[config.mk]
export PLATFORM = asap7
export DESIGN_NAME = bin2bcd_seq
export DESIGN_NICKNAME = d
export VERILOG_FILES = /design/src/rtl/bin2bcd_seq.sv
export SDC_FILE = /design/constraint.sdc
export NUM_CORES = 1
export LEC_CHECK = 0
export BUFFER_PORTS_ARGS = -buffer_cell BUFx3_ASAP7_75t_R
export CAP_MARGIN = 20
export CORE_MARGIN = 0.5
export CORE_UTILIZATION = 31
export CORNER = TC
export DETAILED_ROUTE_END_ITERATION = 10
export PLACE_DENSITY_LB_ADDON = 0.08
export SLEW_MARGIN = 10
export SYNTH_ARGS = -nofsm -noshare
export SYNTH_HDL_FRONTEND = slang
export SYNTH_SLANG_ARGS = --single-unit
[constraint.sdc]
# times in ps, capacitances in fF
create_clock -name clk -period 248 [get_ports clk]
set_clock_uncertainty 5 [all_clocks]
set_input_delay 12.4 -clock clk [delete_from_list [all_inputs] [get_ports clk]]
set_output_delay 12.4 -clock clk [all_outputs]
set_load 1 [all_outputs]
[src/rtl/bin2bcd_seq.sv]
// Sequential double-dabble binary-to-BCD converter with valid/ready on both sides.
// Optional LEADING_ZERO_BLANK_EN: digits above the most significant nonzero digit are output as 4'hF.
module bin2bcd_seq #(
  parameter int BIN_W  = 12,
  parameter int DIGITS = 4
) (
  input  logic                  clk,
  input  logic                  rst_n,
  input  logic                  in_valid,
  output logic                  in_ready,
  input  logic [BIN_W-1:0]      in_bin,
  output logic                  out_valid,
  input  logic                  out_ready,
  output logic [4*DIGITS-1:0]   out_bcd,
  output logic                  busy
);

  localparam int BCD_W  = 4 * DIGITS;
  localparam int WORK_W = BCD_W + BIN_W;
  localparam int CNT_W  = $clog2(BIN_W + 1);

  localparam longint unsigned BCD_MAX = 64'(10) ** DIGITS - 64'd1;
  localparam longint unsigned BIN_MAX = (64'd1 << BIN_W) - 64'd1;

  if (BCD_MAX < BIN_MAX) begin : g_range_err
    $error("bin2bcd_seq: DIGITS too small to hold 2^BIN_W-1");
  end

  typedef enum logic [1:0] {
    IDLE  = 2'd0,
    SHIFT = 2'd1,
    DONE  = 2'd2
  } state_t;

  state_t              state, state_nxt;
  logic [WORK_W-1:0]   work, work_nxt;
  logic [CNT_W-1:0]    cnt, cnt_nxt;
  logic [BCD_W-1:0]    out_bcd_nxt;
  logic [BCD_W-1:0]    bcd_corr;
  logic [WORK_W-1:0]   work_shift;
  logic                last;
  logic                load;

  // Per-nibble +3 when >= 5; 4-bit adders, no carry between digits.
  function automatic logic [BCD_W-1:0] add3_digits(input logic [BCD_W-1:0] bcd);
    logic [BCD_W-1:0] r;
    r = bcd;
    for (int k = 0; k < DIGITS; k++) begin
      if (bcd[4*k +: 4] >= 4'd5) r[4*k +: 4] = bcd[4*k +: 4] + 4'd3;
    end
    return r;
  endfunction

`ifdef LEADING_ZERO_BLANK_EN
  // Digit 0 is never blanked so that zero still shows a single 0.
  function automatic logic [BCD_W-1:0] finalize(input logic [BCD_W-1:0] bcd);
    logic [BCD_W-1:0] r;
    logic             seen;
    r    = bcd;
    seen = 1'b0;
    for (int k = DIGITS - 1; k >= 1; k--) begin
      if (bcd[4*k +: 4] != 4'd0) seen = 1'b1;
      if (!seen) r[4*k +: 4] = 4'hF;
    end
    return r;
  endfunction
`else
  function automatic logic [BCD_W-1:0] finalize(input logic [BCD_W-1:0] bcd);
    return bcd;
  endfunction
`endif

  assign bcd_corr   = add3_digits(work[WORK_W-1 -: BCD_W]);
  assign work_shift = {bcd_corr, work[BIN_W-1:0]} << 1;
  assign last       = (cnt == CNT_W'(1));

  always_comb begin
    state_nxt   = state;
    work_nxt    = work;
    cnt_nxt     = cnt;
    out_bcd_nxt = out_bcd;
    in_ready    = 1'b0;
    out_valid   = 1'b0;
    busy        = 1'b0;
    load        = 1'b0;
    case (state)
      IDLE: begin
        in_ready = 1'b1;
        load     = in_valid;
      end
      SHIFT: begin
        busy     = 1'b1;
        work_nxt = work_shift;
        cnt_nxt  = cnt - CNT_W'(1);
        if (last) begin
          out_bcd_nxt = finalize(work_shift[WORK_W-1 -: BCD_W]);
          state_nxt   = DONE;
        end
      end
      DONE: begin
        out_valid = 1'b1;
        in_ready  = out_ready;
        if (out_ready) begin
          load = in_valid;
          if (!in_valid) state_nxt = IDLE;
        end
      end
      default: state_nxt = IDLE;
    endcase
    if (load) begin
      work_nxt  = {{BCD_W{1'b0}}, in_bin};
      cnt_nxt   = CNT_W'(BIN_W);
      state_nxt = SHIFT;
    end
  end

  // Register stage: FSM, working register, bit counter and result.
  always_ff @(posedge clk or negedge rst_n) begin
    if (!rst_n) begin
      state   <= IDLE;
      work    <= '0;
      cnt     <= '0;
      out_bcd <= '0;
    end else begin
      state   <= state_nxt;
      work    <= work_nxt;
      cnt     <= cnt_nxt;
      out_bcd <= out_bcd_nxt;
    end
  end

endmodule

==> impl_metrics.json <==
{
  "dpl.hpwl_um": 507,
  "drv_slew": 0,
  "synth_top_cell_area_share": 0.509,
  "cts_tree": "built",
  "postRouteAntennaNets": 0,
  "drc": 0,
  "rr_startpoint": "state[0]$_DFFE_PN0P_",
  "tightest_slew_ps": 226,
  "maxCapViolCount": 0,
  "wl_per_cell_um": 1.61,
  "numCtsBuffers": 5,
  "clock_latency_ps": 59,
  "total_power_w": 0.00127,
  "track_usage": 0.0701,
  "ys_top_cells_by_area": "DFFASRHQNx1, AO21x1, INVx1, AO32x1, OAI22x1",
  "timing.fmax_mhz": 4030,
  "r2r_slack_ps": -0.2,
  "overflow": 0,
  "startpoint_type": "register",
  "num_rows": 40,
  "dieArea_um2": 143,
  "netlist_area_um2": 37.2,
  "p_per_area_mw_per_mm2": 25600,
  "drt_iter0_markers": 69,
  "firstDrtPassIters": 3,
  "root_buffer": "BUFx4",
  "fin_nets": 402,
  "hold_path_class": "in2reg",
  "final_cells": 467,
  "grt_pass1_wl_mm": 1.25,
  "rsz0062_at_grt": "yes",
  "worstPathRequired_ps": 283,
  "drive_above_1_share": 0.375,
  "timing.rr.end": "work[13]$_DFFE_PN0P_",
  "io-pin-count": 35,
  "grt_pass1_vias": 2620,
  "diodes": 0,
  "path_clk_slew_ps": 27,
  "synthCells": 249,
  "status": "finished, violations left",
  "cts_buffer_depth": 2,
  "die_x_um": 12.0,
  "finalSetupViolCount": 1,
  "yosysTopAreaCell": "DFFASRHQNx1",
  "avgSynthCellArea_um2": 0.149,
  "fillCellCount": 645,
  "syn2layout_area_growth_pct": 33.6,
  "min_from": "out_ready",
  "gp_congestion": 0.502,
  "vias_per_cell": 5.94,
  "finalCritPeriodShare": 1.00,
  "die_h_um": 12.0,
  "worst_setup_path_end_kind": "register",
  "async_flop_share": 1.00,
  "synth_cell_type_count": 33,
  "fin_crit_ps": 248,
  "place_inst": 417,
  "relSlewSlack": 0.295,
  "vias": 2775,
  "cellLeakagePower_nw": 35.6,
  "holdPathStages": 5,
  "critical_path_peak_fanout": 7,
  "crit_type": "reg2reg",
  "hold_viol": 0,
  "finalWorstSetupSlack_ps": -0.203,
  "ctsHtreeMaxLevel": 2,
  "violations": "negative setup slack",
  "fp.coreArea_um2": 118,
  "cts.sinks": 50,
  "setup_tns_ps": -0.203,
  "io_buffers": 34,
  "yosysSeqAreaShare": 0.509,
  "start_util": 0.316,
  "yosys_register_bits": 50,
  "grt_max_degree": 51,
  "wl_um": 751,
  "yosysWarningCount": 1,
  "synth_ff_type": "DFFASRHQNx1",
  "worstPathArrival_ps": 283,
  "reg2regPathDepth": 5,
  "min_to": "state[1]$_DFFE_PN0P_",
  "peakVddDrop_v": 0.00779
}
==> where the power goes <==
group / switching, W / total, W / leakage (nW) / internal, W
clock: 0.0000770 / 0.000148 / 1.21 / 0.0000710
combinational: 0.000309 / 0.000670 / 26.0 / 0.000361
sequential: 0.0000806 / 0.000456 / 8.34 / 0.000375
total: 0.000466 / 0.00127 / 35.6 / 0.000807
==> routing by layer <==
metal	global-route usage	routed length, µm
M7	0	0
M5	0.0160	13
M6	0	0
M3	0.143	374
M2	0.165	326
M4	0.0182	37
==> stage by stage <==
stage	instance area [µm²]	utilization	hold slack, ps	setup WS [ps]
2_1_floorplan	39.4	-	-13.8	-0.295
3_5_place_dp	45.0	0.382	34.0	-3.36
3_3_place_gp	45.0	0.382	33.6	0.127
4_1_cts	49.1	0.417	0.852	-1.98
5_1_grt	49.7	0.422	3.79	-7.09
6_report	49.7	0.422	4.82	-0.203
==> cell usage after synthesis (all sizes together) (5+ instances only) <==
library cell / count
DFFASRHQN: 50
AOI21: 8
AO32: 13
OR3: 7
OA211: 5
AO21: 34
AND2: 12
NOR2: 7
XNOR2: 5
BUF: 14
NAND2: 12
OAI22: 10
INV: 42
OA21: 10
==> flip-flops by register name, indices dropped and copies added (netlist names) <==
signal / flops
cnt: 4
out_bcd: 16
state: 2
work: 28
==> cell families after synthesis <==
family / synth area share
AO/OA/AOI/OAI: 0.243
XOR/XNOR: 0.0215
buffers and inverters: 0.0889
flip-flops: 0.509
other: 0.00118
AND/OR/NAND/NOR: 0.136
==> cells in the final DEF (no fill, tap or decap), drive strengths merged, types with 8 or more instances in the layout <==
cell,n
AND2,12
AO21,34
AO32,13
AOI21,8
BUF,103
DFFASRHQN,50
INV,42
NAND2,12
OA21,10
OAI22,10
TIEHI,50
==> what timing repair did <==
action	in CTS	in global routing
hold buffers	32	1
resized for setup	7	7
pin swaps	3	2
setup endpoints to repair	8	24
hold endpoints to repair	63	1
gates cloned	2	0
setup buffers	6	1
==> how the worst max path moves through the flow <==
stage                                     from                       to  slack, ps  depth (start not counted)
after CTS                 state[0]$_DFFE_PN0P_   out_bcd[3]$_DFFE_PN0P_         -2                          5
after global placement      cnt[1]$_DFFE_PN0P_   out_bcd[6]$_DFFE_PN0P_        0.1                          5
after global routing      state[0]$_DFFE_PN0P_     work[13]$_DFFE_PN0P_         -7                          5
after detailed placement  state[1]$_DFFE_PN0P_      work[0]$_DFFE_PN0P_         -3                          5
final                     state[0]$_DFFE_PN0P_     work[13]$_DFFE_PN0P_       -0.2                          5
after floorplan           state[1]$_DFFE_PN0P_  out_bcd[13]$_DFFE_PN0P_       -0.3                          6
==> critical path, stage by stage (launching register included) <==
cell         delay [ps]
DFFASRHQNx1          69
BUFx3                28
OA211x2              46
AO21x2               39
BUFx6f               27
OAI22x1              13
==> area by class of cell <==
type	count	area (µm²)	area share
clock buffer	8	0.962	0.0193
sequential	50	19.0	0.381
tie	50	2.19	0.0440
timing repair buffer	95	8.43	0.169
multi-input combinational	142	15.0	0.301
inverter	42	1.90	0.0381
tap	80	2.33	0.0469
Power figures use the tool's default switching activity.
